## src/rtl/cc_timescheduler_pkg.sv

```systemverilog
// ============================================================================
// Module      : cc_timescheduler_pkg
// Description : Shared FSM encodings and constants for the FROGGER time base.
// Revision    : 1.0 - initial release
// ============================================================================
`default_nettype none

package cc_timescheduler_pkg;

   typedef enum logic [1:0] {
      ST_IDLE  = 2'd0,
      ST_RUN   = 2'd1,
      ST_PAUSE = 2'd2
   } ts_state_t;

   localparam int          C_LEVEL_W        = 3;
   localparam logic [23:0] C_DEFAULT_PERIOD = 24'hFFE400;

endpackage

`default_nettype wire

```

## src/rtl/cc_rr_arbiter.sv

```systemverilog
// ============================================================================
// Module      : cc_rr_arbiter
// Description : Combinational round-robin pick of the first pending lane at or
//               after the pointer, with the pointer value that follows it.
// Revision    : 1.0 - initial release
// ============================================================================
`default_nettype none

module cc_rr_arbiter #(
   parameter int LANES = 4,
   parameter int PTR_W = 2
) (
   input  logic [LANES-1:0] i_pending,
   input  logic [PTR_W-1:0] i_ptr,
   output logic [LANES-1:0] o_grant,
   output logic [PTR_W-1:0] o_next_ptr,
   output logic             o_valid
);

   logic [PTR_W-1:0] w_idx;

   // Scan from the farthest candidate back to the pointer so the nearest wins.
   always_comb begin
      o_grant    = '0;
      o_next_ptr = i_ptr;
      o_valid    = 1'b0;
      w_idx      = '0;
      for (int k = LANES - 1; k >= 0; k--) begin
         w_idx = PTR_W'((int'(i_ptr) + k) % LANES);
         if (i_pending[w_idx]) begin
            o_grant        = '0;
            o_grant[w_idx] = 1'b1;
            o_next_ptr     = PTR_W'((int'(i_ptr) + k + 1) % LANES);
            o_valid        = 1'b1;
         end
      end
   end

endmodule

`default_nettype wire

```

## src/rtl/cc_timescheduler.sv

```systemverilog
// ============================================================================
// Module      : cc_timescheduler
// Description : Scheduled game time base: prescaler tick, per-lane dividers and
//               one round-robin lane step grant per clock.
//               Optional macro TIMESCHEDULER_OVERRUN_EN adds the sticky overrun flag.
// Revision    : 1.0 - initial release
// ============================================================================
`default_nettype none

module cc_timescheduler
   import cc_timescheduler_pkg::*;
#(
   parameter int                                 TIMESCHEDULER_DATAWIDTH = 24,
   parameter logic [TIMESCHEDULER_DATAWIDTH-1:0] TIMESCHEDULER_PERIOD    =
      TIMESCHEDULER_DATAWIDTH'(C_DEFAULT_PERIOD),
   parameter int                                 TIMESCHEDULER_LANES     = 4,
   parameter int                                 TIMESCHEDULER_DIVWIDTH  = 4
) (
   input  logic                                              CC_TIMESCHEDULER_CLOCK_50,
   input  logic                                              CC_TIMESCHEDULER_RESET_InHigh,
   input  logic                                              CC_TIMESCHEDULER_start_InLow,
   input  logic                                              CC_TIMESCHEDULER_pause_InLow,
   input  logic [C_LEVEL_W-1:0]                              CC_TIMESCHEDULER_level_InBUS,
   input  logic [TIMESCHEDULER_LANES*TIMESCHEDULER_DIVWIDTH-1:0] CC_TIMESCHEDULER_div_InBUS,
   output logic                                              CC_TIMESCHEDULER_T0_OutLow,
   output logic [TIMESCHEDULER_LANES-1:0]                    CC_TIMESCHEDULER_step_OutBUS,
`ifdef TIMESCHEDULER_OVERRUN_EN
   output logic                                              CC_TIMESCHEDULER_overrun_Out,
`endif
   output logic                                              CC_TIMESCHEDULER_running_Out
);

   localparam int c_LANES = TIMESCHEDULER_LANES;
   localparam int c_DW    = TIMESCHEDULER_DATAWIDTH;
   localparam int c_DIVW  = TIMESCHEDULER_DIVWIDTH;
   localparam int c_PTR_W = (c_LANES > 1) ? $clog2(c_LANES) : 1;
   localparam logic [c_DW-1:0]   c_ONE     = c_DW'(1);
   localparam logic [c_DIVW-1:0] c_DIV_ONE = c_DIVW'(1);

   ts_state_t              r_state;
   logic                   r_running;
   logic [c_DW-1:0]        r_presc;
   logic                   r_t0_n;
   logic [c_LANES-1:0]     r_step;
   logic [c_LANES-1:0]     r_pending;
   logic [c_PTR_W-1:0]     r_rr;

   logic [c_DW-1:0]        w_shift;
   logic [c_DW-1:0]        w_period_m1;
   logic                   w_run;
   logic                   w_tick;
   logic [c_LANES-1:0]     w_expiry;
   logic [c_LANES-1:0]     w_arb_req;
   logic [c_LANES-1:0]     w_grant;
   logic [c_PTR_W-1:0]     w_next_ptr;
   logic                   w_grant_valid;
   logic [c_LANES-1:0]     w_pending_next;

   // A period that shifts to zero is clamped to one clock.
   assign w_shift     = TIMESCHEDULER_PERIOD >> CC_TIMESCHEDULER_level_InBUS;
   assign w_period_m1 = (w_shift == '0) ? '0 : (w_shift - c_ONE);
   assign w_run       = (r_state == ST_RUN);
   assign w_tick      = w_run && (r_presc >= w_period_m1);

   generate
      for (genvar gi = 0; gi < c_LANES; gi++) begin : g_lane
         logic [c_DIVW-1:0] w_div;
         logic [c_DIVW-1:0] r_cnt;
         logic              w_hit;

         assign w_div        = CC_TIMESCHEDULER_div_InBUS[gi*c_DIVW +: c_DIVW];
         assign w_hit        = (w_div != '0) && (r_cnt >= (w_div - c_DIV_ONE));
         assign w_expiry[gi] = w_tick && w_hit;

         always_ff @(posedge CC_TIMESCHEDULER_CLOCK_50) begin
            if (CC_TIMESCHEDULER_RESET_InHigh || (w_div == '0)) begin
               r_cnt <= '0;
            end else if (w_tick) begin
               r_cnt <= w_hit ? '0 : (r_cnt + c_DIV_ONE);
            end
         end
      end
   endgenerate

   assign w_arb_req = w_run ? r_pending : '0;

   cc_rr_arbiter #(
      .LANES (c_LANES),
      .PTR_W (c_PTR_W)
   ) u_arb (
      .i_pending  (w_arb_req),
      .i_ptr      (r_rr),
      .o_grant    (w_grant),
      .o_next_ptr (w_next_ptr),
      .o_valid    (w_grant_valid)
   );

   // A new expiry on a bit being granted this cycle re-arms it.
   assign w_pending_next = (r_pending & ~w_grant) | w_expiry;

`ifdef TIMESCHEDULER_OVERRUN_EN
   logic r_overrun;
   logic w_merge;

   assign w_merge = |(w_expiry & r_pending & ~w_grant);
   assign CC_TIMESCHEDULER_overrun_Out = r_overrun;

   always_ff @(posedge CC_TIMESCHEDULER_CLOCK_50) begin
      if (CC_TIMESCHEDULER_RESET_InHigh) begin
         r_overrun <= 1'b0;
      end else if ((r_state == ST_IDLE) && !CC_TIMESCHEDULER_start_InLow) begin
         r_overrun <= 1'b0;
      end else if (w_merge) begin
         r_overrun <= 1'b1;
      end
   end
`endif

   always_ff @(posedge CC_TIMESCHEDULER_CLOCK_50) begin
      if (CC_TIMESCHEDULER_RESET_InHigh) begin
         r_state   <= ST_IDLE;
         r_running <= 1'b0;
         r_presc   <= '0;
         r_t0_n    <= 1'b1;
         r_step    <= '0;
         r_pending <= '0;
         r_rr      <= '0;
      end else begin
         r_t0_n <= ~w_tick;
         r_step <= w_grant;
         case (r_state)
            ST_IDLE: begin
               r_presc   <= '0;
               r_pending <= '0;
               if (!CC_TIMESCHEDULER_start_InLow) begin
                  r_state   <= ST_RUN;
                  r_running <= 1'b1;
               end
            end
            ST_RUN: begin
               r_presc   <= w_tick ? '0 : (r_presc + c_ONE);
               r_pending <= w_pending_next;
               if (w_grant_valid) begin
                  r_rr <= w_next_ptr;
               end
               if (!CC_TIMESCHEDULER_pause_InLow) begin
                  r_state   <= ST_PAUSE;
                  r_running <= 1'b0;
               end
            end
            ST_PAUSE: begin
               if (CC_TIMESCHEDULER_pause_InLow && !CC_TIMESCHEDULER_start_InLow) begin
                  r_state   <= ST_RUN;
                  r_running <= 1'b1;
               end
            end
            default: begin
               r_state   <= ST_IDLE;
               r_running <= 1'b0;
            end
         endcase
      end
   end

   assign CC_TIMESCHEDULER_T0_OutLow   = r_t0_n;
   assign CC_TIMESCHEDULER_step_OutBUS = r_step;
   assign CC_TIMESCHEDULER_running_Out = r_running;

endmodule

`default_nettype wire

```

## config.mk

```make
export PLATFORM = ihp-sg13g2
export DESIGN_NAME = cc_timescheduler
export DESIGN_NICKNAME = d
export VERILOG_FILES = /design/src/rtl/cc_timescheduler_pkg.sv /design/src/rtl/cc_rr_arbiter.sv /design/src/rtl/cc_timescheduler.sv
export SDC_FILE = /design/constraint.sdc
export NUM_CORES = 1
export LEC_CHECK = 0
export ABC_AREA = 1
export ABC_CLOCK_PERIOD_IN_PS = 3200
export BUFFER_PORTS_ARGS = -buffer_cell sg13g2_buf_2
export CORE_MARGIN = 24
export CORE_UTILIZATION = 47
export DETAILED_ROUTE_END_ITERATION = 10
export GPL_TIMING_DRIVEN = 0
export PLACE_DENSITY = 0.62
export SLEW_MARGIN = 40
export SYNTH_ARGS = -nofsm -noshare
export SYNTH_HDL_FRONTEND = slang
export SYNTH_HIERARCHICAL = 1
export SYNTH_SLANG_ARGS = --single-unit
```

## constraint.sdc

```tcl
create_clock -name CC_TIMESCHEDULER_CLOCK_50 -period 3.2 [get_ports CC_TIMESCHEDULER_CLOCK_50]
set_input_delay 0.16 -clock CC_TIMESCHEDULER_CLOCK_50 [delete_from_list [all_inputs] [get_ports CC_TIMESCHEDULER_CLOCK_50]]
set_output_delay 0.16 -clock CC_TIMESCHEDULER_CLOCK_50 [all_outputs]
set_load 0.005 [all_outputs]
```

Word level (Yosys, flattened, before mapping)

Cells that the tools add are included.

Add/sub/neg operators: 16
$lt $le $gt $ge: 13
Equality and inequality tests: 5
Shifts and indexed selects: 1
Mux-type cells: 45
Bitwise gates (word level): 4
Reductions and logical operators: 33

Operator list:

| cell                    | count |
|---|---|
| $mux W24                | 2 |
| $pmux W24 S2            | 1 |
| $mux W4                 | 9 |
| $add A24 B1 Y24 const B | 1 |
| $ge A24 B24 Y1          | 1 |
| $logic_not A24 Y1       | 1 |
| $shr A24 B3 Y24 const A | 1 |
| $sub A24 B1 Y24 const B | 1 |
| $reduce_bool A4 Y1      | 5 |
| $add A4 B1 Y4 const B   | 4 |
| $ge A4 B4 Y1            | 4 |
| $logic_not A4 Y1        | 4 |
| $sub A4 B1 Y4 const B   | 4 |
| $mux W1                 | 15 |
| $logic_and A1 B1 Y1     | 14 |
| $mux W2                 | 7 |
| $lt A2 B3 Y1 const B    | 4 |
| $add A2 B2 Y2 const B   | 5 |
| $bmux W1 S2             | 4 |
| $demux W1 S2            | 4 |
| $ge A2 B1 Y1 const B    | 4 |
| $pmux W4 S2             | 1 |
| $ne A2 B2 Y1 const B    | 3 |
| $pmux W2 S3             | 1 |
| 13 further kinds        | 17 |

Register bits: 54
Input port bits: 23
Output and inout bits: 6
Word-level logic and storage cells: 128

Longest topological paths before layout

Gate-level depths: netlist of run 1.

Word-level depth: 13
Gate-level depth with buffers: 21
Gate-level depth less buffers: 20

Cells and area by module

The synthesis of run 1 kept the hierarchy.

Modules (own cells, without submodules):

| module           | times used | cells each | area each (µm²) | sequential area each (µm²) |
|---|---|---|---|---|
| cc_timescheduler | 1          | 505        | 6,458.7         | 2,596.4 |
| cc_rr_arbiter    | 1          | 82         | 791.1           | 0.0 |

Worst setup path before layout of run 1

OpenSTA, ideal clock, no wires.

Path type: register to register
Start point: reg r_presc[2]
End point: reg r_presc[21]
Setup time: 118 ps
Arrival: 1,577 ps
Data required time: 3,082 ps
Path slack: 1,505 ps
Cell stages (with the launch flop): 12
Buffers on the path: 0
Clock period less this slack: 1,695 ps
Cells stage by stage: dfrbpq_1 nand3_1 nor3_2 nand4_1 nor3_2 nand4_1 nor2_2 nand3_1 xor2_1 nor2_2 nor2b_2 nor2_2

Cells in the longest elaborated chain, start to end: 4
Elaborated cells between the ends (all ways): 5
Those cells by class: add/sub (1); order compare (1); mux (2); reduce/logical (1)

RTL lines:

| item                     | RTL line                | text |
|---|---|---|
| start: declaration       | cc_timescheduler.sv:42  | `logic [c_DW-1:0] r_presc;` |
| start signal: assignment | cc_timescheduler.sv:141 | `r_presc <= w_tick ? '0 : (r_presc + c_ONE);` |
| $ge A24 B24 Y1           | cc_timescheduler.sv:63  | `assign w_tick = w_run && (r_presc >= w_period_m1);` |
| $logic_and A1 B1 Y1      | cc_timescheduler.sv:63  |  |
| $mux W24 (*)             | cc_timescheduler.sv:141 |  |
| $pmux W24 S2 (*)         | cc_timescheduler.sv:131 | `case (r_state)` |

Mark *: on every way between the ends. The rest lies on a longest branch, timed or not.
A chain may end at the register's enable or synchronous reset.

Worst setup path after layout of run 1

Start point: reg r_presc[0]
End point: reg r_presc[21]

Same word-level chain as after synthesis.

==> results.txt, run 1 <==
outcome -> finished, final reports clean
worst-path cell chain -> nand3_1, nor3_2, nand4_1, nor3_2, nand4_1, nor2_2, nand3_1, xor2_1, nor2_2, nor2b_2, nor2_2
register area -> 0.00260 mm²
Area Overhead vs Synth -> 12.5%
Post-DP Area -> 0.00801 mm²
fin crit share -> 0.670
Syn. warnings -> 4
initial core utilization -> 0.484
Std-Cell Rows -> 32
area of the multi-input gates -> 0.00393 mm²
final setup violation count -> 0
Pleak -> 443 nW
Cells after Synth -> 587
Metal4 Wirelength -> 697 µm
hold-fix buffer count after cts -> 0
n_diodes -> 0
synth unique cells -> 32
Final Wtd Congestion -> 0.485
Slew Viols, Final -> 0
CTS Sinks -> 53
Final Util -> 0.545
Slew HR -> 0.890
post-CTS resize count -> 0
first-pass detailed-route iteration total -> 4
Detail Placement HPWL -> 11.0 mm
hold_ws -> 0.139 ns
vias per inst -> 5.55
fin cells -> 697
via count -> 3869
GRT overflow -> 0
Post-Place Worst Slack -> 1.08 ns
Synth top cells by count -> nand2_1 (128), nor2_1 (68), inv_1 (66)
CP max FO -> 6
Die X -> 172 µm
Metal3 wire length -> 5.74 mm
RSZ-0062 raised after global routing -> false
drt wl/cell -> 19.8 µm
mean post-synth cell area -> 12.4 µm²
Compound-Gate Fraction of Synth Area -> 0.131
post-synthesis xor/xnor area fraction -> 0.0701
most common cell type on the critical path -> nor2_2
Max-Cap Viols -> 0
critical path's largest stage delay -> 0.29 ns
GRT Util Overall -> 0.0654
H-tree levels -> 3
Netlist Area Pre-Place -> 0.00725 mm²
final clock skew -> 0.00863 ns
number of well taps -> 0
Metal2 WL -> 7.36 mm
fraction of layout cells with a size suffix above 1 -> 0.0947
Synth top area share -> 0.358
# Post-CTS Setup Buffers -> 0
final instance area -> 0.00816 mm²
Layout Nets -> 719
Yosys reg bits -> 53
crit start category -> flop
post-route setup TNS -> 0 ns
largest family of logic cells by synthesized area -> simple AND/OR/NAND/NOR gates
final hold vios -> 0
Worst-path clk slew -> 0.05 ns
Initial DRC Count -> 222
most common cell in the netlist -> nand2_1
Critical Path AT -> 2.27 ns
top post-synthesis cells by area -> dfrbpq_1 (36%), nand2_1 (13%), a21oi_1 (7.8%)
max-fanout violation count -> 0
CTS tree -> done
critical path endpoint category -> flop
Die H -> 172 µm
Pwr Total -> 1.28 mW
Worst Max-Slew Pin Slew -> 0.276 ns
Placed Cells -> 685
Core ar. -> 0.0150 mm²
clk buf depth -> 2
minimum clock period -> 2.14 ns
Crit path required time -> 3.33 ns
ys flop type -> dfrbpq_1
mux cell area share after synthesis -> 0
worst vdd ir -> 3.35 mV
initial antenna violation count -> 0
pwr dens -> 156 mW/mm²
sequential share of the synthesized area -> 0.358
vias in the first global route -> 3773
full die area -> 0.0297 mm²
Post-route DRC -> 0
fill count -> 932
Worst-Skew Late Latency -> 0.24 ns
I/O Pins -> 29
clock root buffer -> buf_4
first-pass GRT wire length -> 22.7 mm
Final WS setup -> 1.06 ns
cts bufs inserted -> 9
post-synth top area cell -> dfrbpq_1
drt total wl -> 13.8 mm
type of the worst setup path -> reg2reg
remaining antenna violation count -> 0
simple-gate area share of the yosys netlist -> 0.342
Max Freq -> 0.466 GHz
slowest CP cell -> nand4_1
largest net degree at the start of global routing -> 9
Top Layer Used -> Metal4
min-delay worst type -> in2reg
I/O Buffers -> 27
==> critical path, delay by kind of cell, from the launching register on <==
| family | cells | cell delay [ns] |
|---|---|---|
| xor gates and xnor gates | 1 | 0.13 |
| DFF | 1 | 0.24 |
| and+or+nand+nor | 10 | 1.66 |
==> area by class of cell <==
class | instances | area share
Buffer | 24 | 0.0405
Clock buffer | 9 | 0.0160
Clock inverter | 3 | 0.00200
Inverter | 68 | 0.0472
Multi-Input combinational cell | 441 | 0.482
Sequential cell | 53 | 0.318
Tie cell | 53 | 0.0472
Timing Repair Buffer | 46 | 0.0469
==> metal layers <==
layer | vias up | GRT usage
Metal1 | 2091 | -
Metal2 | 1683 | 0.173
Metal3 | 95 | 0.0968
Metal4 | 0 | 0.000461
Metal5 | - | 0
==> flip-flops by register name, indices dropped and copies added, names as in the netlist <==
| signal | count |
|---|---|
| CC_TIMESCHEDULER_T0_OutLow | 1 |
| r_presc | 24 |
| CC_TIMESCHEDULER_running_Out | 1 |
| r_pending | 4 |
| g_lane.r_cnt | 16 |
| r_rr | 2 |
| r_state | 1 |
| CC_TIMESCHEDULER_step_OutBUS | 4 |
==> cells by family after synthesis <==
logic type | Yosys count
buffers and inverters | 92
other | 1
AOI/OAI and AO/OA | 101
and+or+nand+nor | 305
DFF | 53
xor gates and xnor gates | 35
==> placed cells by master, fill, tap and decap left out, drive strengths merged, types with 3 or more instances in the layout <==
master / count
nand3: 58
nor2b: 16
nand2: 139
and2: 3
nor2: 73
nor3: 7
xnor2: 32
a21oi: 62
xor2: 3
o21ai: 23
dfrbpq: 53
nand4: 3
inv: 71
a22oi: 15
tiehi: 53
nand2b: 3
buf: 78
==> where the power goes <==
part | switching, mW | internal (mW)
sequential | 0.00291 | 0.896
combinational | 0.0704 | 0.0402
clock | 0.158 | 0.107
==> worst paths after layout <==
| path | cells past startpoint | to | slack (ns) | start |
|---|---|---|---|---|
| setup reg to reg | 11 | r_presc[21] | 1.06 | r_presc[0] |
| setup / recovery | 11 | r_presc[21] | 1.06 | r_presc[0] |
| hold reg to reg | 2 | r_presc[15] | 0.31 | r_presc[15] |
| hold / removal | 3 | r_presc[18] | 0.14 | CC_TIMESCHEDULER_RESET_InHigh |
(Power assumes the default switching activity.)
==> run 2, diff against run 1 <==
- ABC_AREA: 1 -> 0
- ABC_CLOCK_PERIOD_IN_PS: 3200 -> 2000
- clock period: 3.2 -> 2 ns (I/O delays scaled with it)
==> results.txt, run 2 <==
outcome -> finished, final reports clean
Critical Path AT -> 1.96 ns (-0.31 ns)
first-pass GRT wire length -> 25.2 mm (+11%)
CP max FO -> 8 (+2)
critical path endpoint category -> flop
Max-Cap Viols -> 0 (unchanged)
final instance area -> 0.00867 mm² (+6.3%)
Max Freq -> 0.542 GHz (+16%)
drt total wl -> 15.4 mm (+12%)
Post-DP Area -> 0.00837 mm² (+4.5%)
Initial DRC Count -> 256 (+15%)
Crit path required time -> 2.11 ns (-1.22 ns)
Syn. warnings -> 4 (unchanged)
commonest cells after routing, fill and taps aside -> nand2_1 (73), o21ai_1 (66), dfrbpq_1 (53), tiehi (53)
crit start category -> flop
cts bufs inserted -> 9 (unchanged)
Critical Path Source -> r_presc[13]
Std-Cell Rows -> 32 (unchanged)
first-pass detailed-route iteration total -> 4 (unchanged)
Worst-path clk slew -> 0.06 ns (about the same)
ys flop type -> dfrbpq_1
commonest non-fill, non-tap cell in the layout -> nand2_1
fill count -> 902 (-3.2%)
Die X -> 175 µm (+1.6%)
Worst-Skew Late Latency -> 0.24 ns (about the same)
clk buf depth -> 2 (unchanged)
fin crit share -> 0.922 (+0.252)
CTS tree -> done
remaining antenna violation count -> 0 (unchanged)
Detail Placement HPWL -> 11.9 mm (+7.9%)
Core ar. -> 0.0153 mm² (+2.3%)
Pleak -> 452 nW (+1.9%)
Die H -> 175 µm (+1.6%)
max-fanout violation count -> 0 (unchanged)
clock root buffer -> buf_4
Slew HR -> 0.882 (-0.00752)
Yosys reg bits -> 53 (unchanged)
worst r2r src -> r_presc[13]
max FFs per register -> 24 (unchanged)
post-synth top area cell -> dfrbpq_1
I/O Pins -> 29 (unchanged)
top post-synthesis cells by area -> dfrbpq_1 (34%), o21ai_1 (7.9%), nand2_1 (7.0%)
initial core utilization -> 0.495 (+0.0105)
Reg2Reg Setup Slack -> 0.16 ns (-0.90 ns)
initial antenna violation count -> 0 (unchanged)
sequential share of the synthesized area -> 0.343 (-0.0156)
CTS Sinks -> 53 (unchanged)
critical path endpoint -> r_presc[2]
hold-fix buffer count after cts -> 0 (unchanged)
H-tree levels -> 3 (unchanged)
biggest regs -> r_presc x24, g_lane.r_cnt x16
most common cell in the netlist -> nand2_1
worst vdd ir -> 5.52 mV (+65%)
GRT Util Overall -> 0.0686 (+0.00322)
Layout Nets -> 731 (+1.7%)
Synth top cells by count -> nand2_1 (73), o21ai_1 (66), dfrbpq_1 (53)
synth unique cells -> 35 (+9.4%)
Final Util -> 0.566 (+0.0212)
Worst Max-Slew Pin Slew -> 0.295 ns (+0.0189 ns)
final setup violation count -> 0 (unchanged)
n_diodes -> 0 (unchanged)
final clock skew -> 0.00899 ns (+0.000353 ns)
final hold vios -> 0 (unchanged)
number of well taps -> 0 (unchanged)
Netlist Area Pre-Place -> 0.00758 mm² (+4.6%)
largest net degree at the start of global routing -> 9 (unchanged)
full die area -> 0.0306 mm² (+3.3%)
via count -> 4148 (+7.2%)
largest reg by FF count -> r_presc
Final Wtd Congestion -> 0.489 (+0.89%)
worst r2r dst -> r_presc[2]
Slew Viols, Final -> 0 (unchanged)
I/O Buffers -> 24 (-11%)
mean post-synth cell area -> 13.0 µm² (+5.1%)
worst r2r path cells -> 13 (+2)
minimum clock period -> 1.84 ns (-0.300 ns)
pwr dens -> 237 mW/mm² (+51%)
Cells after Synth -> 584 (-0.51%)
Placed Cells -> 687 (+0.29%)
fin cells -> 709 (+1.7%)
Post-route DRC -> 0 (unchanged)
fraction of layout cells with a size suffix above 1 -> 0.111 (+0.0167)
GRT overflow -> 0 (unchanged)
type of the worst setup path -> reg2reg
vias in the first global route -> 4055 (+7.5%)
min-delay worst type -> in2reg
drt wl/cell -> 21.7 µm (+9.7%)
vias per inst -> 5.85 (+5.4%)
Synth top area share -> 0.343 (-0.0156)
Area Overhead vs Synth -> 14.4%
==> run 2: cell types whose count changed in the layout (fill, tap and decap cells not counted), moves of 15 or more <==
| cell | change |
|---|---|
| xnor2_1 | -30 |
| nand3_1 | -34 |
| o21ai_1 | +43 |
| inv_1 | -19 |
| nor2_1 | -33 |
| nand2_1 | -55 |
| nor3_1 | +25 |
| nand2b_1 | +27 |
| buf_1 | +15 |
==> run 2: per-stage QoR <==
step	hold slack [ns]	power (mW)	setup WS, ns	TNS [ns]
floorplan	0.246	1.58	0.501	0
global placement	0.289	1.63	0.209	0
detailed placement	0.294	1.65	-0.189	-3.70
CTS	0.0768	2.06	0.00589	0
global route	0.0821	2.13	-0.0108	-0.0108
finish	0.0937	2.05	0.156	0
==> run 2: worst min path at each step <==
stage                            startpoint  cells after the start           end
2_1_floorplan  CC_TIMESCHEDULER_pause_InLow                      3    r_state[1]
5_1_grt        CC_TIMESCHEDULER_pause_InLow                      4    r_state[1]
3_3_place_gp                   r_pending[3]                      2  r_pending[3]
6_report       CC_TIMESCHEDULER_pause_InLow                      4    r_state[1]
4_1_cts        CC_TIMESCHEDULER_pause_InLow                      4    r_state[1]
3_5_place_dp                   r_pending[3]                      2  r_pending[3]
==> run 2: cells by family (layout without fill, tap and decap cells) <==
family,Yosys count,count (layout),synth area share
simple gates,291,291,0.341
buf+inv,95,168,0.126
xor+xnor,2,2,0.00383
compound gates,140,140,0.180
other cells,1,53,0.000957
flops,53,53,0.343
mux,2,2,0.00479
==> run 2: repair_timing <==
action                                  in CTS  in global routing
resized for setup                            3                 13
endpoints found under the hold margin        0                  0
endpoints found under the setup margin      16                 34
setup buffers                                2                  9
pin swaps                                    3                 10
==> run 2: layout make-up <==
type | instances | area (µm²) | area share
clock inverters | 3 | 16.3 | 0.00188
repair buffers | 62 | 590 | 0.0680
tie cells | 53 | 385 | 0.0444
clock buffers | 9 | 131 | 0.0151
plain buffers | 46 | 671 | 0.0774
flip-flops and latches | 53 | 2600 | 0.299
multi-input cells | 435 | 4020 | 0.464
inverters | 48 | 263 | 0.0303
==> run 2: worst max-delay path, stage by stage, from the launching register on <==
cell	delay, ns
dfrbpq_1	0.18
buf_4	0.10
nand4_1	0.27
a221oi_1	0.19
o21ai_1	0.15
buf_1	0.10
buf_1	0.06
buf_1	0.06
nor2_1	0.09
a21oi_2	0.13
buf_4	0.11
buf_2	0.13
a22oi_1	0.11
nor2_1	0.05
==> run 2: report_power, final <==
group,switching [mW],internal (mW)
registers,0.00265,1.43
logic,0.118,0.0822
clock network,0.249,0.171
total,0.370,1.68
==> run 2: routing by layer <==
metal / global-route usage / vias up / share of wire / wire, µm
Metal5: 0 / - / 0 / 0
Metal1: - / 2213 / - / -
Metal4: 0.000433 / 0 / 0.032 / 486
Metal2: 0.165 / 1835 / 0.50 / 7740
Metal3: 0.114 / 100 / 0.47 / 7180
==> run 3, diff against run 2 <==
- ABC_CLOCK_PERIOD_IN_PS: 2000 -> 1700
- CTS_BUF_LIST: not set -> sg13g2_buf_4 sg13g2_buf_8 sg13g2_buf_16
- clock period: 2 -> 1.7 ns (I/O delays scaled with it)
==> results.txt, run 3 (same netlist as run 2, synthesis figures left out) <==
Final Wtd Congestion -> 0.489 (unchanged)
initial antenna violation count -> 0 (unchanged)
Area Overhead vs Synth -> 20.3%
first-pass detailed-route iteration total -> 4 (unchanged)
Slew Viols, Final -> 0 (unchanged)
Slew HR -> 0.887 (+0.00422)
final clock skew -> 0.00934 ns (+0.000357 ns)
Crit path required time -> 1.81 ns (-0.30 ns)
Sw Pwr -> 444 µW (+20%)
Post-route DRC -> 0 (unchanged)
worst r2r dst -> r_pending[2]
pwr dens -> 271 mW/mm² (+14%)
post-route setup TNS -> -0.0212 ns (-0.0212 ns)
n_diodes -> 0 (unchanged)
largest net degree at the start of global routing -> 9 (unchanged)
I/O Buffers -> 24 (unchanged)
switching portion of total power -> 0.180 (-0.000431)
Max Freq -> 0.584 GHz (+7.7%)
Post-DP Area -> 0.00837 mm² (unchanged)
fin cells -> 724 (+2.1%)
commonest cells after routing, fill and taps aside -> nand2_1 (72), o21ai_1 (66), tiehi (53), dfrbpq_1 (51), inv_1 (50)
vias per inst -> 5.89 (+0.62%)
type of the worst setup path -> reg2reg
max FFs per register -> 24 (unchanged)
largest reg by FF count -> r_presc
Hold Path End -> r_state[1]
cts bufs inserted -> 9 (unchanged)
final hold vios -> 0 (unchanged)
initial core utilization -> 0.495 (unchanged)
internal power -> 2.03 mW (+20%)
Worst Max-Slew Pin Slew -> 0.285 ns (-0.0106 ns)
Core ar. -> 0.0153 mm² (unchanged)
failing checks -> setup timing
hold-fix buffer count after cts -> 0 (unchanged)
clock root buffer -> buf_4
CP max FO -> 8 (unchanged)
RSZ-0062 raised after global routing -> true
Placed Cells -> 687 (unchanged)
Worst-Skew Late Latency -> 0.24 ns (about the same)
minimum clock period -> 1.71 ns (-0.132 ns)
final setup violation count -> 2 (+2)
critical path endpoint category -> flop
via count -> 4262 (+2.7%)
commonest non-fill, non-tap cell in the layout -> nand2_1
Pleak -> 433 nW (-4.1%)
number of well taps -> 0 (unchanged)
CTS tree -> done
Layout Nets -> 746 (+2.1%)
CTS Sinks -> 53 (unchanged)
drt wl/cell -> 21.9 µm (+0.81%)
final instance area -> 0.00912 mm² (+5.2%)
worst r2r src -> r_presc[20]
full die area -> 0.0306 mm² (unchanged)
drt total wl -> 15.9 mm (+2.9%)
min-delay worst type -> in2reg
vias in the first global route -> 4072 (+0.42%)
Post-Place Worst Slack -> -0.474 ns (-0.285 ns)
Initial DRC Count -> 263 (+2.7%)
Final WS setup -> -0.0127 ns (-0.168 ns)
worst r2r path cells -> 13 (unchanged)
remaining antenna violation count -> 0 (unchanged)
Die H -> 175 µm (unchanged)
share of power burned in registers -> 0.682 (-0.016)
Comb power frac -> 0.117 (+0.020)
WHS Path Cells -> 4 (unchanged)
clk buf depth -> 2 (unchanged)
Critical Path AT -> 1.82 ns (-0.14 ns)
Final Util -> 0.595 (+0.0294)
Die X -> 175 µm (unchanged)
Std-Cell Rows -> 32 (unchanged)
Reg2Reg Setup Slack -> -0.01 ns (-0.17 ns)
first-pass GRT wire length -> 25.4 mm (+0.77%)
Worst-path clk slew -> 0.05 ns (about the same)
H-tree levels -> 3 (unchanged)
fraction of layout cells with a size suffix above 1 -> 0.142 (+0.0308)
GRT overflow -> 0 (unchanged)
share of total power in the clock network -> 0.200 (-0.005)
worst vdd ir -> 5.30 mV (-4.1%)
crit start category -> flop
max-fanout violation count -> 0 (unchanged)
Detail Placement HPWL -> 11.9 mm (unchanged)
fin crit share -> 1.01 (+0.0853)
GRT Util Overall -> 0.0691 (+0.000540)
biggest regs -> r_presc x24, g_lane.r_cnt x16
Max-Cap Viols -> 0 (unchanged)
outcome -> finished, violations left
I/O Pins -> 29 (unchanged)
Worst Hold Launch -> CC_TIMESCHEDULER_pause_InLow
[run 3: cell types whose count changed in the layout (fill, tap and decap cells not counted), moves of 2 or more]
cell	delta
a21oi_2	+3
dfrbpq_1	-2
a21oi_1	-3
buf_8	+8
buf_16	+4
dfrbpq_2	+2
[run 3: power groups by stage]
| stage | Combinational (mW) | Sequential [mW] | Clock, mW |
|---|---|---|---|
| global route | 0.314 | 1.68 | 0.568 |
| global placement | 0.207 | 1.71 | 0 |
| detailed placement | 0.223 | 1.71 | 0 |
| finish | 0.289 | 1.69 | 0.495 |
| floorplan | 0.150 | 1.71 | 0 |
| CTS | 0.231 | 1.68 | 0.518 |
[run 3: repair_timing]
| action | CTS | global route |
|---|---|---|
| endpoints found under the setup margin | 37 | 44 |
| gates resized for setup | 21 | 34 |
| setup buffers | 10 | 20 |
| pin swaps | 11 | 35 |
[run 3: worst max-delay path: stages (launching register included)]
cell and delay [ns]:
dfrbpq_1 0.18, buf_4 0.08, buf_1 0.16, a21oi_1 0.10
o21ai_1 0.12, a221oi_1 0.11, or2_1 0.15, nor2b_1 0.11
a21o_2 0.12, buf_1 0.10, buf_8 0.08, buf_8 0.08
nand3b_1 0.13, o21ai_1 0.06
[run 3: metrics by stage]
stage	total power [mW]	hold slack [ns]
3_3_place_gp	1.92	0.289
2_1_floorplan	1.86	0.231
5_1_grt	2.56	0.0668
4_1_cts	2.43	0.0618
3_5_place_dp	1.94	0.294
6_report	2.47	0.0799
[run 3: worst max-delay path by stage]
stage	endpoint	slack, ns	from
detailed placement	g_lane[3].r_cnt[3]	-0.47	CC_TIMESCHEDULER_level_InBUS[0]
finish	r_pending[2]	-0.01	r_presc[20]
floorplan	g_lane[3].r_cnt[3]	0.20	r_presc[19]
CTS	g_lane[3].r_cnt[3]	-0.01	r_presc[19]
global placement	r_pending[2]	-0.09	r_presc[13]
global route	r_pending[2]	-0.20	r_presc[19]
[run 3: cell type report]
cell class / instances / area, µm²
Clock buffer: 9 / 131
Clock inverter: 3 / 16.3
Sequential cell: 53 / 2600
Buffer: 46 / 753
Tie cell: 53 / 385
Multi-Input combinational cell: 435 / 4070
Timing Repair Buffer: 77 / 909
Fill cell: 886 / 6210
Inverter: 48 / 263
[run 3: routing by layer]
layer	wire [µm]	track usage	part of all wire	vias up
Metal1	-	-	-	2245
Metal2	7990	0.167	0.50	1910
Metal3	7340	0.115	0.46	107
Metal4	523	0	0.033	0
Metal5	0	0	0	-
